File: config.mk
export PLATFORM = asap7
export DESIGN_NAME = id_ex_stage_flat
export DESIGN_NICKNAME = d
export VERILOG_FILES = /design/src/rtl/id_ex_if.sv /design/src/rtl/id_ex_stage.sv /design/src/flat_wrapper.sv
export SDC_FILE = /design/constraint.sdc
export NUM_CORES = 1
export LEC_CHECK = 0
export CAP_MARGIN = 30
export CORE_ASPECT_RATIO = 0.6
export CORE_MARGIN = 0.75
export CORE_UTILIZATION = 35
export CORNER = TC
export DETAILED_ROUTE_END_ITERATION = 7
export DONT_BUFFER_PORTS = 1
export HOLD_SLACK_MARGIN = 5.0
export PLACE_DENSITY = 0.52
export SLEW_MARGIN = 20
export SYNTH_ARGS = -nofsm -noshare
export SYNTH_HDL_FRONTEND = slang
export SYNTH_SLANG_ARGS = --single-unit
File: constraint.sdc
# times in ps, capacitances in fF
create_clock -name clk -period 520 [get_ports clk]
set_input_delay 156 -clock clk [delete_from_list [all_inputs] [get_ports clk]]
set_output_delay 156 -clock clk [all_outputs]
set_load 3 [all_outputs]
File: src/rtl/id_ex_if.sv
// ID/EX stage bundle: everything the ID/EX pipeline register exchanges with
// the surrounding core except the clock and reset.
//   master : upstream/core side (drives ID fields, stall/flush, forwarding
//            sources; observes hazard and the EX-stage outputs)
//   slave  : the id_ex_stage register itself
interface id_ex_if #(
  parameter int DW  = 32,
  parameter int AW  = 5,
  parameter int OPW = 4
);
  // pipeline control
  logic           stall;
  logic           flush;
  // ID-stage fields
  logic [DW-1:0]  PC_in;
  logic [AW-1:0]  r1A;
  logic [AW-1:0]  r2A;
  logic [AW-1:0]  rdA;
  logic [DW-1:0]  reg1Data;
  logic [DW-1:0]  reg2Data;
  logic [15:0]    imm16;
  logic           signExt;
  logic           regW_in;
  logic           memR_in;
  logic           memW_in;
  logic           aluSrc_in;
  logic           regDst_in;
  logic [OPW-1:0] aluOp_in;
  // forwarding sources
  logic           exmem_regW;
  logic [AW-1:0]  exmem_wrA;
  logic [DW-1:0]  exmem_res;
  logic           memwb_regW;
  logic [AW-1:0]  memwb_wrA;
  logic [DW-1:0]  memwb_wrD;
  // EX-stage outputs
  logic           hazard;
  logic           valid;
  logic [DW-1:0]  PC_out;
  logic [DW-1:0]  imm_out;
  logic [DW-1:0]  opA;
  logic [DW-1:0]  opB;
  logic [1:0]     fwdA;
  logic [1:0]     fwdB;
  logic [AW-1:0]  wrA_out;
  logic           regW;
  logic           memR;
  logic           memW;
  logic           aluSrc;
  logic [OPW-1:0] aluOp;

  modport master (
    output stall, flush, PC_in, r1A, r2A, rdA, reg1Data, reg2Data, imm16,
           signExt, regW_in, memR_in, memW_in, aluSrc_in, regDst_in, aluOp_in,
           exmem_regW, exmem_wrA, exmem_res, memwb_regW, memwb_wrA, memwb_wrD,
    input  hazard, valid, PC_out, imm_out, opA, opB, fwdA, fwdB, wrA_out,
           regW, memR, memW, aluSrc, aluOp
  );

  modport slave (
    input  stall, flush, PC_in, r1A, r2A, rdA, reg1Data, reg2Data, imm16,
           signExt, regW_in, memR_in, memW_in, aluSrc_in, regDst_in, aluOp_in,
           exmem_regW, exmem_wrA, exmem_res, memwb_regW, memwb_wrA, memwb_wrD,
    output hazard, valid, PC_out, imm_out, opA, opB, fwdA, fwdB, wrA_out,
           regW, memR, memW, aluSrc, aluOp
  );
endinterface

File: src/rtl/id_ex_stage.sv
// id_ex_stage: ID/EX pipeline register of the 5-stage MIPS core.
//   - Registers PC+4, register operands, extended immediate, destination and
//     decoded control each cycle (1-cycle latency).
//   - Detects load-use hazards combinationally and inserts one bubble.
//   - Drives forwarded EX operands: EX/MEM first, then MEM/WB, then the
//     registered register-file value. Register 0 is never forwarded.
// Ports:
//   clk  core clock, all state updates on posedge
//   rst  synchronous active-high reset, clears every register
//   bus  id_ex_if.slave: stall/flush, ID fields, forwarding sources,
//        hazard and all EX-stage outputs
// Update priority at posedge: rst > flush > stall > hazard > capture.
// Optional: define ID_EX_TRACE_EN to print a per-cycle trace line and keep a
// cycle counter (cleared by rst). Ports and timing do not change.
module id_ex_stage #(
  parameter int DW  = 32,
  parameter int AW  = 5,
  parameter int OPW = 4
) (
  input logic   clk,
  input logic   rst,
  id_ex_if.slave bus
);

  function automatic logic [DW-1:0] ext_imm(input logic [15:0] imm, input logic sx);
    logic signed [15:0] simm;
    simm = imm;
    return sx ? {{(DW-16){simm[15]}}, imm} : {{(DW-16){1'b0}}, imm};
  endfunction

  // 2'b10 = EX/MEM, 2'b01 = MEM/WB, 2'b00 = registered value
  function automatic logic [1:0] fwd_sel(input logic [AW-1:0] src,
                                         input logic ex_w, input logic [AW-1:0] ex_a,
                                         input logic wb_w, input logic [AW-1:0] wb_a);
    if (ex_w && (ex_a != '0) && (ex_a == src))      return 2'b10;
    else if (wb_w && (wb_a != '0) && (wb_a == src)) return 2'b01;
    else                                            return 2'b00;
  endfunction

  logic           vld_p1;
  logic           regw_p1, memr_p1, memw_p1, alusrc_p1;
  logic [OPW-1:0] aluop_p1;
  logic [DW-1:0]  pc_p1, imm_p1, a_p1, b_p1;
  logic [AW-1:0]  wra_p1, rs_p1, rt_p1;

  logic           hazard_c;
  logic [1:0]     fwda_c, fwdb_c;

  // A load in EX whose destination is read by the instruction in ID
  assign hazard_c = vld_p1 && memr_p1 && (wra_p1 != '0) &&
                    ((wra_p1 == bus.r1A) || (wra_p1 == bus.r2A));

  // ---- ID -> EX register boundary ----
  always_ff @(posedge clk) begin
    if (rst) begin
      vld_p1    <= 1'b0;
      regw_p1   <= 1'b0;
      memr_p1   <= 1'b0;
      memw_p1   <= 1'b0;
      alusrc_p1 <= 1'b0;
      aluop_p1  <= '0;
      pc_p1     <= '0;
      imm_p1    <= '0;
      a_p1      <= '0;
      b_p1      <= '0;
      wra_p1    <= '0;
      rs_p1     <= '0;
      rt_p1     <= '0;
    end else if (bus.flush || (!bus.stall && hazard_c)) begin
      // Bubble: only control is cleared, datapath registers keep stale values
      vld_p1    <= 1'b0;
      regw_p1   <= 1'b0;
      memr_p1   <= 1'b0;
      memw_p1   <= 1'b0;
      alusrc_p1 <= 1'b0;
      aluop_p1  <= '0;
    end else if (!bus.stall) begin
      vld_p1    <= 1'b1;
      regw_p1   <= bus.regW_in;
      memr_p1   <= bus.memR_in;
      memw_p1   <= bus.memW_in;
      alusrc_p1 <= bus.aluSrc_in;
      aluop_p1  <= bus.aluOp_in;
      pc_p1     <= bus.PC_in;
      imm_p1    <= ext_imm(bus.imm16, bus.signExt);
      a_p1      <= bus.reg1Data;
      b_p1      <= bus.reg2Data;
      wra_p1    <= bus.regDst_in ? bus.rdA : bus.r2A;
      rs_p1     <= bus.r1A;
      rt_p1     <= bus.r2A;
    end
  end

  // ---- EX operand forwarding (combinational on registered state) ----
  assign fwda_c = fwd_sel(rs_p1, bus.exmem_regW, bus.exmem_wrA, bus.memwb_regW, bus.memwb_wrA);
  assign fwdb_c = fwd_sel(rt_p1, bus.exmem_regW, bus.exmem_wrA, bus.memwb_regW, bus.memwb_wrA);

  always_comb begin
    bus.opA = a_p1;
    bus.opB = b_p1;
    if (fwda_c == 2'b10)      bus.opA = bus.exmem_res;
    else if (fwda_c == 2'b01) bus.opA = bus.memwb_wrD;
    if (fwdb_c == 2'b10)      bus.opB = bus.exmem_res;
    else if (fwdb_c == 2'b01) bus.opB = bus.memwb_wrD;
  end

  assign bus.hazard  = hazard_c;
  assign bus.valid   = vld_p1;
  assign bus.PC_out  = pc_p1;
  assign bus.imm_out = imm_p1;
  assign bus.fwdA    = fwda_c;
  assign bus.fwdB    = fwdb_c;
  assign bus.wrA_out = wra_p1;
  assign bus.regW    = regw_p1;
  assign bus.memR    = memr_p1;
  assign bus.memW    = memw_p1;
  assign bus.aluSrc  = alusrc_p1;
  assign bus.aluOp   = aluop_p1;

`ifdef ID_EX_TRACE_EN
  integer cyc;

  always_ff @(posedge clk) begin
    if (rst) begin
      cyc <= 0;
    end else begin
      cyc <= cyc + 1;
      if (bus.flush || (!bus.stall && hazard_c))
        $display("[ID/EX] cyc=%0d bubble", cyc);
      else if (!bus.stall)
        $display("[ID/EX] cyc=%0d PC=%h rs=%0d rt=%0d A=%h B=%h",
                 cyc, bus.PC_in, bus.r1A, bus.r2A, bus.reg1Data, bus.reg2Data);
    end
  end
`endif

endmodule

File: src/flat_wrapper.sv
// flat-port wrapper written by rule: the top's interface ports become plain ports
module id_ex_stage_flat 
#(
  parameter int DW  = 32,
  parameter int AW  = 5,
  parameter int OPW = 4
)
  (clk, rst, bus_stall, bus_flush, bus_PC_in, bus_r1A, bus_r2A, bus_rdA, bus_reg1Data, bus_reg2Data, bus_imm16, bus_signExt, bus_regW_in, bus_memR_in, bus_memW_in, bus_aluSrc_in, bus_regDst_in, bus_aluOp_in, bus_exmem_regW, bus_exmem_wrA, bus_exmem_res, bus_memwb_regW, bus_memwb_wrA, bus_memwb_wrD, bus_hazard, bus_valid, bus_PC_out, bus_imm_out, bus_opA, bus_opB, bus_fwdA, bus_fwdB, bus_wrA_out, bus_regW, bus_memR, bus_memW, bus_aluSrc, bus_aluOp);
  id_ex_if #(.DW(DW), .AW(AW), .OPW(OPW)) bus_i ();
  input logic clk;
  input logic rst;
  input wire logic [$bits(bus_i.stall)-1:0] bus_stall;
  input wire logic [$bits(bus_i.flush)-1:0] bus_flush;
  input wire logic [$bits(bus_i.PC_in)-1:0] bus_PC_in;
  input wire logic [$bits(bus_i.r1A)-1:0] bus_r1A;
  input wire logic [$bits(bus_i.r2A)-1:0] bus_r2A;
  input wire logic [$bits(bus_i.rdA)-1:0] bus_rdA;
  input wire logic [$bits(bus_i.reg1Data)-1:0] bus_reg1Data;
  input wire logic [$bits(bus_i.reg2Data)-1:0] bus_reg2Data;
  input wire logic [$bits(bus_i.imm16)-1:0] bus_imm16;
  input wire logic [$bits(bus_i.signExt)-1:0] bus_signExt;
  input wire logic [$bits(bus_i.regW_in)-1:0] bus_regW_in;
  input wire logic [$bits(bus_i.memR_in)-1:0] bus_memR_in;
  input wire logic [$bits(bus_i.memW_in)-1:0] bus_memW_in;
  input wire logic [$bits(bus_i.aluSrc_in)-1:0] bus_aluSrc_in;
  input wire logic [$bits(bus_i.regDst_in)-1:0] bus_regDst_in;
  input wire logic [$bits(bus_i.aluOp_in)-1:0] bus_aluOp_in;
  input wire logic [$bits(bus_i.exmem_regW)-1:0] bus_exmem_regW;
  input wire logic [$bits(bus_i.exmem_wrA)-1:0] bus_exmem_wrA;
  input wire logic [$bits(bus_i.exmem_res)-1:0] bus_exmem_res;
  input wire logic [$bits(bus_i.memwb_regW)-1:0] bus_memwb_regW;
  input wire logic [$bits(bus_i.memwb_wrA)-1:0] bus_memwb_wrA;
  input wire logic [$bits(bus_i.memwb_wrD)-1:0] bus_memwb_wrD;
  output wire logic [$bits(bus_i.hazard)-1:0] bus_hazard;
  output wire logic [$bits(bus_i.valid)-1:0] bus_valid;
  output wire logic [$bits(bus_i.PC_out)-1:0] bus_PC_out;
  output wire logic [$bits(bus_i.imm_out)-1:0] bus_imm_out;
  output wire logic [$bits(bus_i.opA)-1:0] bus_opA;
  output wire logic [$bits(bus_i.opB)-1:0] bus_opB;
  output wire logic [$bits(bus_i.fwdA)-1:0] bus_fwdA;
  output wire logic [$bits(bus_i.fwdB)-1:0] bus_fwdB;
  output wire logic [$bits(bus_i.wrA_out)-1:0] bus_wrA_out;
  output wire logic [$bits(bus_i.regW)-1:0] bus_regW;
  output wire logic [$bits(bus_i.memR)-1:0] bus_memR;
  output wire logic [$bits(bus_i.memW)-1:0] bus_memW;
  output wire logic [$bits(bus_i.aluSrc)-1:0] bus_aluSrc;
  output wire logic [$bits(bus_i.aluOp)-1:0] bus_aluOp;
  assign bus_i.stall = bus_stall;
  assign bus_i.flush = bus_flush;
  assign bus_i.PC_in = bus_PC_in;
  assign bus_i.r1A = bus_r1A;
  assign bus_i.r2A = bus_r2A;
  assign bus_i.rdA = bus_rdA;
  assign bus_i.reg1Data = bus_reg1Data;
  assign bus_i.reg2Data = bus_reg2Data;
  assign bus_i.imm16 = bus_imm16;
  assign bus_i.signExt = bus_signExt;
  assign bus_i.regW_in = bus_regW_in;
  assign bus_i.memR_in = bus_memR_in;
  assign bus_i.memW_in = bus_memW_in;
  assign bus_i.aluSrc_in = bus_aluSrc_in;
  assign bus_i.regDst_in = bus_regDst_in;
  assign bus_i.aluOp_in = bus_aluOp_in;
  assign bus_i.exmem_regW = bus_exmem_regW;
  assign bus_i.exmem_wrA = bus_exmem_wrA;
  assign bus_i.exmem_res = bus_exmem_res;
  assign bus_i.memwb_regW = bus_memwb_regW;
  assign bus_i.memwb_wrA = bus_memwb_wrA;
  assign bus_i.memwb_wrD = bus_memwb_wrD;
  assign bus_hazard = bus_i.hazard;
  assign bus_valid = bus_i.valid;
  assign bus_PC_out = bus_i.PC_out;
  assign bus_imm_out = bus_i.imm_out;
  assign bus_opA = bus_i.opA;
  assign bus_opB = bus_i.opB;
  assign bus_fwdA = bus_i.fwdA;
  assign bus_fwdB = bus_i.fwdB;
  assign bus_wrA_out = bus_i.wrA_out;
  assign bus_regW = bus_i.regW;
  assign bus_memR = bus_i.memR;
  assign bus_memW = bus_i.memW;
  assign bus_aluSrc = bus_i.aluSrc;
  assign bus_aluOp = bus_i.aluOp;
  id_ex_stage #(.DW(DW), .AW(AW), .OPW(OPW)) u_core (.clk(clk), .rst(rst), .bus(bus_i));
endmodule
==> After elaboration in Yosys (flattened, before gate mapping) <==
Index checks and enable logic that the tools add are counted.
{ "word_totals": {"wordCells": 53, "reg_bits": 152} }
{ "classes": {"mux": 10, "n_reduce_logical": 18, "eq_ne": 10, "bitwise_logic": 2} }
{ "ops": {"columns": ["cell", "n"], "rows": [
  ["two-way mux 32 bit", 5],
  ["== test 5 bit", 6],
  ["nonzero test 5 bit", 3],
  ["logical AND 1 bit", 10],
  ["two-way mux 5 bit", 1],
  ["== test 2 x 1 -> 1 bit (second input constant)", 2],
  ["== test 2 bit (second input constant)", 2],
  ["two-way mux 2 bit", 2],
  ["logical OR 1 bit", 2],
  ["two-way mux 1 bit", 2],
  ["inverter 1 bit", 2],
  ["AND reduction 2 bit", 1],
  ["OR reduction 2 bit", 1],
  ["zero test 1 bit", 1]
]} }

==> Depth between registers and ports, before layout <==
Gate-level depths: netlist of the first run.
{ "logic_depth": {"depth_word": 8, "ltp_mapped": 7, "depth_no_buf": 6} }

==> Worst setup path before layout of the first run <==
No wires, ideal clock.
{ "synth_timing": {"kind": "input -> output", "start": "input bus_exmem_wrA[3]", "end": "output bus_opA[23]", "arrival_time_ps": 365.3, "stages": 7, "required_time_ps": 364.0, "n_path_buf": 1, "setup_slack_ps": -1.3, "cell_sequence": "XOR2x2 -> AND5x1 -> NAND2x1 -> INVx1 -> BUFx2 -> AO221x1 -> OA21x2"} }
{ "synth_between": {"elab_chain_len": 7} }
{ "synth_rtl": {"columns": ["element", "line_no", "text"], "rows": [
  ["from (decl)", "flat_wrapper.sv:29", "input wire logic [$bits(bus_i.exmem_wrA)-1:0] bus_exmem_wrA;"],
  ["nonzero test 5 bit", "id_ex_stage.sv:35", "if (ex_w && (ex_a != '0) && (ex_a == src)) return 2'b10;"],
  ["logical AND 1 bit", "id_ex_stage.sv:35", null],
  ["logical AND 1 bit (*)", "id_ex_stage.sv:35", null],
  ["two-way mux 2 bit (*)", "id_ex_stage.sv:35", null],
  ["via bus_fwdA[1]", "flat_wrapper.sv:40", "output wire logic [$bits(bus_i.fwdA)-1:0] bus_fwdA;"],
  ["== test 2 x 1 -> 1 bit", "id_ex_stage.sv:102", "else if (fwda_c == 2'b01) bus.opA = bus.memwb_wrD;"],
  ["two-way mux 32 bit", "id_ex_stage.sv:102", null],
  ["two-way mux 32 bit (*)", "id_ex_stage.sv:101", "if (fwda_c == 2'b10) bus.opA = bus.exmem_res;"],
  ["to (decl)", "flat_wrapper.sv:38", "output wire logic [$bits(bus_i.opA)-1:0] bus_opA;"]
]} }
Mark *: on every way through the listed nets, which the timed path passes. The rest lies on a longest branch.

==> Final worst setup path of the first run <==
{ "layout_timing": {"start": "register u_core.rs_p1[1]", "end": "output bus_opA[0]"} }
{ "layout_between": {"elab_chain_len": 7} }
{ "layout_rtl": {"columns": ["element", "line_no", "text"], "rows": [
  ["from (decl)", "id_ex_stage.sv:44", "logic [AW-1:0] wra_p1, rs_p1, rt_p1;"],
  ["from (signal assigned)", "id_ex_stage.sv:89", "rs_p1 <= bus.r1A;"],
  ["== test 5 bit", "id_ex_stage.sv:36", "else if (wb_w && (wb_a != '0) && (wb_a == src)) return 2'b01;"],
  ["logical AND 1 bit", "id_ex_stage.sv:36", null],
  ["two-way mux 1 bit", "id_ex_stage.sv:36", null],
  ["two-way mux 2 bit (*)", "id_ex_stage.sv:35", null],
  ["== test 2 x 1 -> 1 bit", "id_ex_stage.sv:102", null],
  ["two-way mux 32 bit", "id_ex_stage.sv:102", null],
  ["two-way mux 32 bit (*)", "id_ex_stage.sv:101", null]
]} }
Every way passes the cells marked *; elsewhere a longest branch is shown, timed or not.

==> summary.md, run 1 <==
| Metric | Value |
|---|---|
| Share of cells above drive strength 1 | 43.1% |
| Layout fillers | 1,572 |
| Post-synthesis sequential area ratio | about 36% |
| CTS tree | done |
| Post-synth net total | 1,138 |
| Synth warn | 1 |
| Most used DFF post-synth | DFFHQNx1 |
| Pre-antenna DRT Iters | 5 |
| Final instance area | between 100 and 150 um^2 |
| Yosys top cell by area | DFFHQNx1 |
| Fraction of registers with async set/reset | 0% |
| Area share of and/or/nand/nor cells after synthesis | 18.8% |
| Sum Neg Setup Slack | 0 ps |
| Placed Cells | 951 |
| Tcrit/Tclk final | 99.9% |
| Combinational share of power | between 15 and 20% |
| Outcome | finished clean |
| Avg Inst Size Synth | 0.122 um^2 |
| P_int | between 0.6 and 0.7 mW |
| Worst endpoint data arrival time | 363 ps |
| N_diodes | 0 |
| Adder-cell share of the synthesized area | 0% |
| Inserted Clock Buffers | 17 |
| DRT M2 WL | 1490 um |
| # H-tree levels | 4 |
| FF/Latch Area | about 40 um^2 |
| Worst-margin pin slew | 236 ps |
| First-pass GRT wire length | 4820 um |
| Drt via density | between 8 and 9 |
| RSZ-0062 raised after global routing | true |
| Worst path required time | 364 ps |
| Nets | 1,099 |
| Die Area | between 300 and 400 um^2 |
| Initial core utilization | 35.3% |
| Yosys reg bits | 137 |
| Count of cell types in the netlist | 25 |
| Final Hold Fails | 0 |
| Post-synth top area share | 35.6% |
| Initial DRC Count | 247 |
| Clk_skew | 8.55 ps |
| Core Box Area | 318 um^2 |
| # Max-Cap Violations | 0 |
| DP Area | 111 um^2 |
| Die width | 24.6 um |
| Setup CP Type | flop to output pin |
| Count leader, synth | INVx1 |
| Largest net degree at the start of global routing | 130 |
| Fmax | 1.93 GHz |
| Drt total wl | roughly 3600 um |
| Via Count | 8,823 |
| Slew Viols, Final | 0 |
| CTS Hold Bufs | 0 |
| Switch Pwr | 0.264 mW |
| Die Height | 15.4 um |
| XOR/XNOR Fraction of Synth Area | 4.29% |
| Setup Viol. Count Final | 0 |
| Max VDD drop | between 2000 and 3000 uV |
| Total GRT Usage | 10.7% |
| Synth cell count leaders | INVx1 (143), DFFHQNx1 (137), OR3x1 (128) |
| Layout area overhead | 9.71% |
| Reg power frac | between 30 and 40% |
| Mapped Cells | ~900 |
| Clock Power Share | 47.1% |
| I/O pins | between 300 and 400 |
| Fin crit period | 519 ps |
| Port Buf Inserts | 0 |
| GPL Wtd Cong | between 0.5 and 0.6 |
| Dpl ws | roughly 6 ps |
| Clk slew on worst S/H paths | 14 ps |
| Hold crit path type | primary input to flop |
| Clk Latency, worst-skew pair | 81 ps |
| Worst slew margin | 26.2% |
| Crit path max fanout | 4 |
| Vias in the first global route | a little under 8,000 |
| FP Rows | 51 |
| Largest cells by area after synthesis | DFFHQNx1 (36%), OA211x2 (13%), OR3x1 (10%), AO221x1 (8.3%), AND2x2 (6.0%) |
| PD cells | 7820 nW/um^2 |
| DR WL M3 | between 1000 and 1500 um |
| Sw Ratio | a little over a quarter |
| Drt wl/cell | 3.61 um |
| CTS root buffer | BUFx8 |
| Mapped Area | approximately 110 um^2 |
| Static Leak | 114 nW |
| Multi-input gate area | approximately 59 um^2 |
| M4 wire len | 578 um |
| Hold slack | roughly 68 ps |
| Worst setup EP type | output pin |
| GRT overflow | 0 |
| Setup crit start kind | flop |
| Final worst slack | 0.610 ps |
| CTS Buffer Depth | 2 |
| Post-DP HPWL | 2480 um |
| Clock Sinks | between 100 and 150 |
| Post-synthesis compound-gate area fraction | 29.0% |
| Post-route ant nets | 0 |
| # DRC | 0 |
| Largest family of logic cells by synthesized area | compound AO/OA/AOI/OAI gates |
| Finished Layout Cells | roughly 1,000 |
[power groups by stage]
stage	registers, mW	logic (mW)	clock network, mW
after global routing	0.345	0.171	0.470
after CTS	0.345	0.160	0.459
final	0.345	0.164	0.454
after detailed placement	0.353	0.160	0
after global placement	0.354	0.160	0
after floorplan	0.352	0.146	0
[cells in the final DEF, fill, tap and decap left out, drive strengths merged, types with 2 or more instances in the layout]
cell type  netlist  final
OR3            128    128
OR2              2      2
AND2            77     77
NAND2            5      5
BUF            100     62
XOR2            20     20
AO21            13     13
OA21            66     66
OR4              2      2
AND5             7      7
AO221           64     64
AOI21            2      2
CKINVDC          0      8
INV            143    147
AND3             9      9
DFFHQN         137    137
NOR2             5      5
XNOR2           10     10
OA211          127    127
OR5              2      2
[state kept, by name, indices dropped and copies added, names as in the netlist]
signal / count
u_core.bus.PC_out: 32
u_core.bus.memW: 1
u_core.bus.regW: 1
u_core.bus.imm_out: 17
u_core.b_p1: 32
u_core.rs_p1: 5
u_core.rt_p1: 5
u_core.bus.valid: 1
u_core.a_p1: 32
u_core.bus.memR: 1
u_core.bus.aluOp: 4
u_core.bus.wrA_out: 5
u_core.bus.aluSrc: 1
[logic make-up (layout without fill, tap and decap cells)]
family | count (synthesis) | after routing
buffers and inverters | 243 | 217
flip-flops | 137 | 137
XOR/XNOR | 30 | 30
AND/OR/NAND/NOR | 237 | 237
AO/OA/AOI/OAI | 274 | 274
[metal layers]
layer | part of all wire (%) | up-vias | GRT usage (%)
M1 | - | 3152 | -
M2 | 41 | 4559 | 25.4
M5 | 8.2 | 0 | 4.88
M3 | 34 | 832 | 15.4
M6 | 0 | 0 | 0
M7 | 0 | - | 0
M4 | 16 | 280 | 7.67
[stage by stage]
step / util [%] / power, mW
finish: 38.8 / 0.963
global route: 38.8 / 0.986
floorplan: - / 0.499
global placement: 35.0 / 0.513
detailed placement: 35.0 / 0.513
CTS: 38.0 / 0.964
[area by class of cell]
type,instances,share of cell area (%)
clock buffers,20,5.19
clock inverters,12,2.48
inverters,143,5.14
multi-input cells,541,48.0
flip-flops and latches,137,32.5
well taps,102,2.42
repair buffers,42,4.35
[worst max-delay path: stages (launching register included)]
cell	delay (ps)
DFFHQNx1	60
BUFx3	26
XOR2x2	34
AND5x2	32
NAND2x1	15
INVx3	20
BUFx3	22
BUFx3	15
AO221x1	23
OA21x2	32
[final timing paths]
| path | from | to | slack (ps) | depth (start not counted) |
|---|---|---|---|---|
| max reg2reg | u_core.bus.wrA_out[2] | u_core.a_p1[17] | 136 | 6 |
| max | u_core.rs_p1[1] | bus_opA[0] | 0.6 | 9 |
| min | rst | u_core.a_p1[20] | 68 | 1 |
| min reg2reg | u_core.a_p1[20] | u_core.a_p1[20] | 71 | 3 |
[timing repair]
action,in CTS,in global routing
gates resized for setup,0,26
setup buffers,0,10
setup endpoints to repair,0,40
Power figures use the tool's default switching activity.
==> run 2, diff against run 1 <==
--- a/config.mk
+++ b/config.mk
@@ -13,7 +13,7 @@
 export DETAILED_ROUTE_END_ITERATION = 7
 export DONT_BUFFER_PORTS = 1
 export HOLD_SLACK_MARGIN = 5.0
-export PLACE_DENSITY = 0.52
+export PLACE_DENSITY = 0.61
 export SLEW_MARGIN = 20
 export SYNTH_ARGS = -nofsm -noshare
 export SYNTH_HDL_FRONTEND = slang
==> summary.md, run 2 (synthesis gave the netlist of run 1 again) <==
| Metric | Value |
|---|---|
| Outcome | finished clean |
| First-pass GRT wire length | 4830 um (+0.17%) |
| Clk slew on worst S/H paths | 13 ps (about the same) |
| Hold Path End | u_core.a_p1[20] |
| HP Start | rst |
| Clock Power Share | 46.2% (-0.9 points) |
| Clock Sinks | 137 (unchanged) |
| Vias in the first global route | 7,762 (+0.87%) |
| CTS Hold Bufs | 0 (unchanged) |
| Die width | 24.6 um (unchanged) |
| N_diodes | 0 (unchanged) |
| RSZ-0062 raised after global routing | true |
| I/O pins | 364 (unchanged) |
| Initial core utilization | 35.3% (unchanged) |
| Worst setup EP type | output pin |
| Most frequent cells in the layout | INVx1 (139), DFFHQNx1 (137), OR3x1 (128) |
| Most common cell after layout, fill and taps aside | INVx1 |
| Worst endpoint data arrival time | 360 ps (-4 ps) |
| Layout fillers | 1,502 (-4.5%) |
| Slew Viols, Final | 0 (unchanged) |
| CTS tree | done |
| Post-DP HPWL | 2520 um (+1.7%) |
| Die Area | 378 um^2 (unchanged) |
| Hold path cells | 1 (unchanged) |
| GRT overflow | 0 (unchanged) |
| Static Leak | 111 nW (-3.0%) |
| GPL Wtd Cong | 0.556 (+0.71%) |
| Pre-antenna DRT Iters | 4 (-1) |
| Worst R2R Path Depth | 6 (unchanged) |
| Sum Neg Setup Slack | 0 ps (unchanged) |
| Fmax | 1.94 GHz (+0.71%) |
| Max VDD drop | 3390 uV (+19%) |
| CTS Buffer Depth | 2 (unchanged) |
| Drt wl/cell | 3.58 um (-0.63%) |
| Fin crit period | 516 ps (-3.65 ps) |
| Total GRT Usage | 10.8% (+0.064 points) |
| Die Height | 15.4 um (unchanged) |
| Final core occ | 38.1% (-0.67 points) |
| Worst-margin pin slew | 235 ps (-1.39 ps) |
| Post-route ant nets | 0 (unchanged) |
| P_int | 0.679 mW (-2.8%) |
| Placed Cells | 952 (+0.11%) |
| Worst path required time | 364 ps (about the same) |
| Setup Viol. Count Final | 0 (unchanged) |
| # H-tree levels | 4 (unchanged) |
| Clk Latency, worst-skew pair | 80 ps (-2 ps) |
| Reg2reg setup slack | 135 ps (about the same) |
| Total power | 0.941 mW (-2.2%) |
| Inserted Clock Buffers | 17 (unchanged) |
| Worst R2R End | u_core.a_p1[4] |
| FP Rows | 51 (unchanged) |
| Drt total wl | 3540 um (-1.5%) |
| R2R Path Start | u_core.bus.wrA_out[2] |
| Final Hold Fails | 0 (unchanged) |
| Crit path max fanout | 32 (+28) |
| PD cells | 7780 nW/um^2 (-0.49%) |
| Via Count | 8,922 (+1.1%) |
| Combinational share of power | 17.1% (about the same) |
| CTS root buffer | BUFx8 |
| Clk_skew | 6.68 ps (-1.87 ps) |
| Initial DRC Count | 324 (+31%) |
| Core Box Area | 318 um^2 (unchanged) |
| Layout area overhead | 7.83% |
| Port Buf Inserts | 0 (unchanged) |
| Hold slack | 68.7 ps (+0.597 ps) |
| # DRC | 0 (unchanged) |
| Nets | 1,090 (-0.82%) |
| Finished Layout Cells | 988 (-0.90%) |
| Drt via density | 9.03 (+2.0%) |
| # Max-Cap Violations | 0 (unchanged) |
| Largest net degree at the start of global routing | 129 (-0.77%) |
| Setup crit start kind | primary input |
| Share of cells above drive strength 1 | 42.2% (-0.92 points) |
| Worst slew margin | 26.7% (+0.43 points) |
| Reg power frac | 36.7% (+0.9 points) |
| Sw Ratio | 27.9% (+0.43 points) |
| Hold crit path type | primary input to flop |
| Setup CP Type | primary input to output pin |
| Tcrit/Tclk final | 99.2% (-0.70 points) |
| Switch Pwr | 0.263 mW (-0.65%) |
run 2: cell count changes in the layout (fill, tap and decap cells not counted), sizes merged:
cell     delta
BUF        -10
CKINVDC     -1
INV         +2
run 2: worst max path at each step:
stage,from,to,depth (start not counted)
after global routing,u_core.rt_p1[2],bus_opB[13],7
after CTS,u_core.rt_p1[2],bus_opB[19],7
final,bus_memwb_wrA[4],bus_opB[24],6
after global placement,bus_exmem_wrA[1],bus_opB[17],7
after floorplan,bus_exmem_wrA[1],bus_opA[23],7
after detailed placement,bus_exmem_wrA[1],bus_opB[19],7
run 2: power by group through the flow:
stage	clock network (mW)	logic, mW	registers [mW]
6_report	0.435	0.161	0.345
5_1_grt	0.452	0.168	0.345
4_1_cts	0.441	0.160	0.345
3_5_place_dp	0	0.160	0.354
3_3_place_gp	0	0.159	0.354
2_1_floorplan	0	0.146	0.352
run 2: repair_timing:
item	4_1_cts	5_1_grt
hold endpoints to repair	0	0
gates resized for setup	0	19
setup buffers	0	1
endpoints found under the setup margin	0	57
run 2: area by class of cell:
cell class,count,area (um^2),share of cell area (%)
clock buffer,19,5.95,4.92
clock inverter,13,2.96,2.45
sequential,137,39.9,33.0
tap,102,2.97,2.46
inverter,143,6.33,5.23
multi-input combinational,541,58.6,48.5
timing repair buffer,33,4.17,3.45
run 2: metrics by stage:
| stage | area [um^2] | worst slack (ps) |
|---|---|---|
| after floorplan | 112 | 6.42 |
| after global placement | 111 | 5.68 |
| after detailed placement | 111 | 4.89 |
| after CTS | 120 | 2.43 |
| after global routing | 121 | -2.45 |
| final | 121 | 4.26 |
run 2: layer usage:
layer  global-route usage (%)  share of wire (%)  up-vias  routed length (um)
M5                       5.26                8.6        0                 303
M7                          0                  0        -                   0
M1                          -                  -     3134                   -
M4                       6.88                 16      264                 557
M6                          0                  0        0                   0
M3                       15.6                 35      880                1240
M2                       25.9                 41     4644                1440
run 2: worst max-delay path, cell delays in order:
cell and delay, ps:
OR4x1 36, OA21x2 33, AND5x1 28, BUFx10 29, AO221x1 41, OA21x2 25
==> run 3, diff against run 2 <==
==> constraint.sdc (replaced) <==
# times in ps, capacitances in fF
create_clock -name clk -period 500 [get_ports clk]
set_input_delay 150 -clock clk [delete_from_list [all_inputs] [get_ports clk]]
set_output_delay 150 -clock clk [all_outputs]
set_load 3 [all_outputs]
==> summary.md, run 3 (synthesis gave the netlist of run 1 again) <==
| Metric | Value |
|---|---|
| Outcome | complete, but fails checks |
| Failing checks | setup timing |
| CTS root buffer | BUFx8 |
| Port Buf Inserts | 0 (unchanged) |
| Setup crit start kind | primary input |
| Total GRT Usage | 10.7% (-0.056 points) |
| Worst path required time | 350 ps (-14 ps) |
| Dpl ws | 3.26 ps (-1.64 ps) |
| FF/Latch Area | 39.9 um^2 (unchanged) |
| Inserted Clock Buffers | 17 (unchanged) |
| Pre-antenna DRT Iters | 5 (+1) |
| CTS tree | done |
| Max VDD drop | 2200 uV (-35%) |
| Die Height | 15.4 um (unchanged) |
| Setup CP Type | primary input to output pin |
| Hold crit path type | primary input to flop |
| Finished Layout Cells | 992 (+0.40%) |
| Via Count | 8,764 (-1.8%) |
| Initial DRC Count | 348 (+7.4%) |
| Final worst slack | -3.33 ps (-7.59 ps) |
| Layout area overhead | 9.45% |
| # Max-Cap Violations | 0 (unchanged) |
| RSZ-0062 raised after global routing | true |
| I/O pins | 364 (unchanged) |
| Clk_skew | 7.24 ps (+0.561 ps) |
| Multi-input gate area | 58.8 um^2 (+0.30%) |
| CTS Hold Bufs | 0 (unchanged) |
| GRT overflow | 0 (unchanged) |
| Most common cell after layout, fill and taps aside | INVx1 |
| Static Leak | 113 nW (+2.1%) |
| Drt via density | 8.83 (-2.2%) |
| GPL Wtd Cong | 0.551 (-0.74%) |
| Fmax | ~2.0 GHz |
| Worst setup EP type | output pin |
| HP Start | rst |
| Final Hold Fails | 0 (unchanged) |
| Slew Viols, Final | 0 (unchanged) |
| Clock Sinks | 137 (unchanged) |
| # DRC | 0 (unchanged) |
| Worst slew margin | 27.4% (+0.77 points) |
| # H-tree levels | 4 (unchanged) |
| Post-route ant nets | 0 (unchanged) |
| Most frequent cells in the layout | INVx1 (139), DFFHQNx1 (137), OR3x1 (128) |
| Placed Cells | 955 (+0.32%) |
| Die Area | 378 um^2 (unchanged) |
| Core Box Area | 318 um^2 (unchanged) |
| Setup Viol. Count Final | 5 (+5) |
| PD cells | 8090 nW/um^2 (+3.9%) |
| Die width | 24.6 um (unchanged) |
| Tcrit/Tclk final | 101% |
| Share of cells above drive strength 1 | 42.6% (+0.37 points) |
| FP Rows | 51 (unchanged) |
| Drt wl/cell | 3.50 um (-2.3%) |
| Largest net degree at the start of global routing | 118 (-8.5%) |
| R2R Path Start | u_core.bus.wrA_out[2] |
| CTS Buffer Depth | 2 (unchanged) |
| First-pass GRT wire length | 4800 um (-0.62%) |
| Drt total wl | 3470 um (-1.9%) |
| Vias in the first global route | 7,859 (+1.2%) |
| Post-DP HPWL | 2520 um (-0.27%) |
| Clk slew on worst S/H paths | 14 ps (about the same) |
| Layout fillers | 1,513 (+0.73%) |
| CP Launch Point | bus_memwb_wrA[4] |
| Crit path max fanout | 16 (-50%) |
| Fin crit period | 503 ps |
| Clk Latency, worst-skew pair | 80 ps (about the same) |
| Initial core utilization | 35.3% (unchanged) |
| N_diodes | 0 (unchanged) |
| Nets | 1,094 (+0.37%) |
| Worst endpoint data arrival time | 353 ps (-6 ps) |
| Worst-margin pin slew | 232 ps (-2.46 ps) |
## run 3: cell count changes in the layout (fill, tap and decap cells not counted)
| cell | previous run | this run |
|---|---|---|
| BUFx6f | 13 | 18 |
| AND5x2 | 1 | 2 |
| INVx8 | 0 | 1 |
| BUFx4f | 2 | 1 |
| INVx6 | 3 | 2 |
| BUFx12f | 2 | 0 |
| CKINVDCx10 | 0 | 1 |
| CKINVDCx5p33 | 3 | 2 |
| BUFx24 | 1 | 2 |
| INVx3 | 3 | 1 |
| AND5x1 | 6 | 5 |
| CKINVDCx6p67 | 4 | 5 |
| CKINVDCx8 | 0 | 3 |
| INVx5 | 1 | 0 |
## run 3: final timing paths
kind	endpoint	slack (ps)	cells after the start
worst max-delay path	bus_opB[16]	-3	6
worst min-delay path	u_core.a_p1[20]	63	1
worst max register to register	u_core.a_p1[1]	129	6
worst min register to register	u_core.a_p1[2]	76	2
## run 3: layer usage
layer	track usage, %	up-vias	routed length [um]
M7	0	-	0
M6	0	0	0
M5	5.40	0	307
M4	7.38	269	527
M3	15.9	771	1250
M2	24.8	4582	1390
M1	-	3142	-
## run 3: area by class of cell
cell class / instances / share of cell area, %
flip-flops and latches: 137 / 32.5
inverters: 143 / 5.15
clock inverters: 14 / 3.33
repair buffers: 37 / 3.99
multi-input cells: 541 / 47.9
well taps: 102 / 2.42
clock buffers: 18 / 4.68
## run 3: repair_timing
action | 4_1_cts | 5_1_grt
endpoints found under the setup margin | 49 | 65
pin swaps | 2 | 1
cloned | 0 | 1
setup buffers | 2 | 1
resized for setup | 2 | 15
## run 3: stage by stage
| stage | utilization [%] | setup TNS, ps | hold slack, ps | power (mW) | instance area [um^2] |
|---|---|---|---|---|---|
| final | 38.7 | -6.16 | 63.1 | 0.993 | 123 |
| after global routing | 38.7 | -428 | 58.1 | 1.02 | 123 |
| after detailed placement | 35.1 | 0 | 75.5 | 0.532 | 111 |
| after CTS | 38.2 | -35.1 | 58.3 | 0.996 | 121 |
| after global placement | 35.1 | 0 | 75.2 | 0.532 | 111 |
| after floorplan | - | 0 | 60.6 | 0.519 | 112 |
## run 3: power breakdown
part           switching, mW  internal, mW  leakage, nW
Combinational         0.0846        0.0831         70.4
Sequential           0.00817         0.350         30.8
Clock                  0.196         0.271         11.7
## run 3: worst max-delay path: stages
cell and delay (ps):
OR4x1 36, OA21x2 34, NAND2x1 24, BUFx3 34, AO221x1 39, OA21x2 30
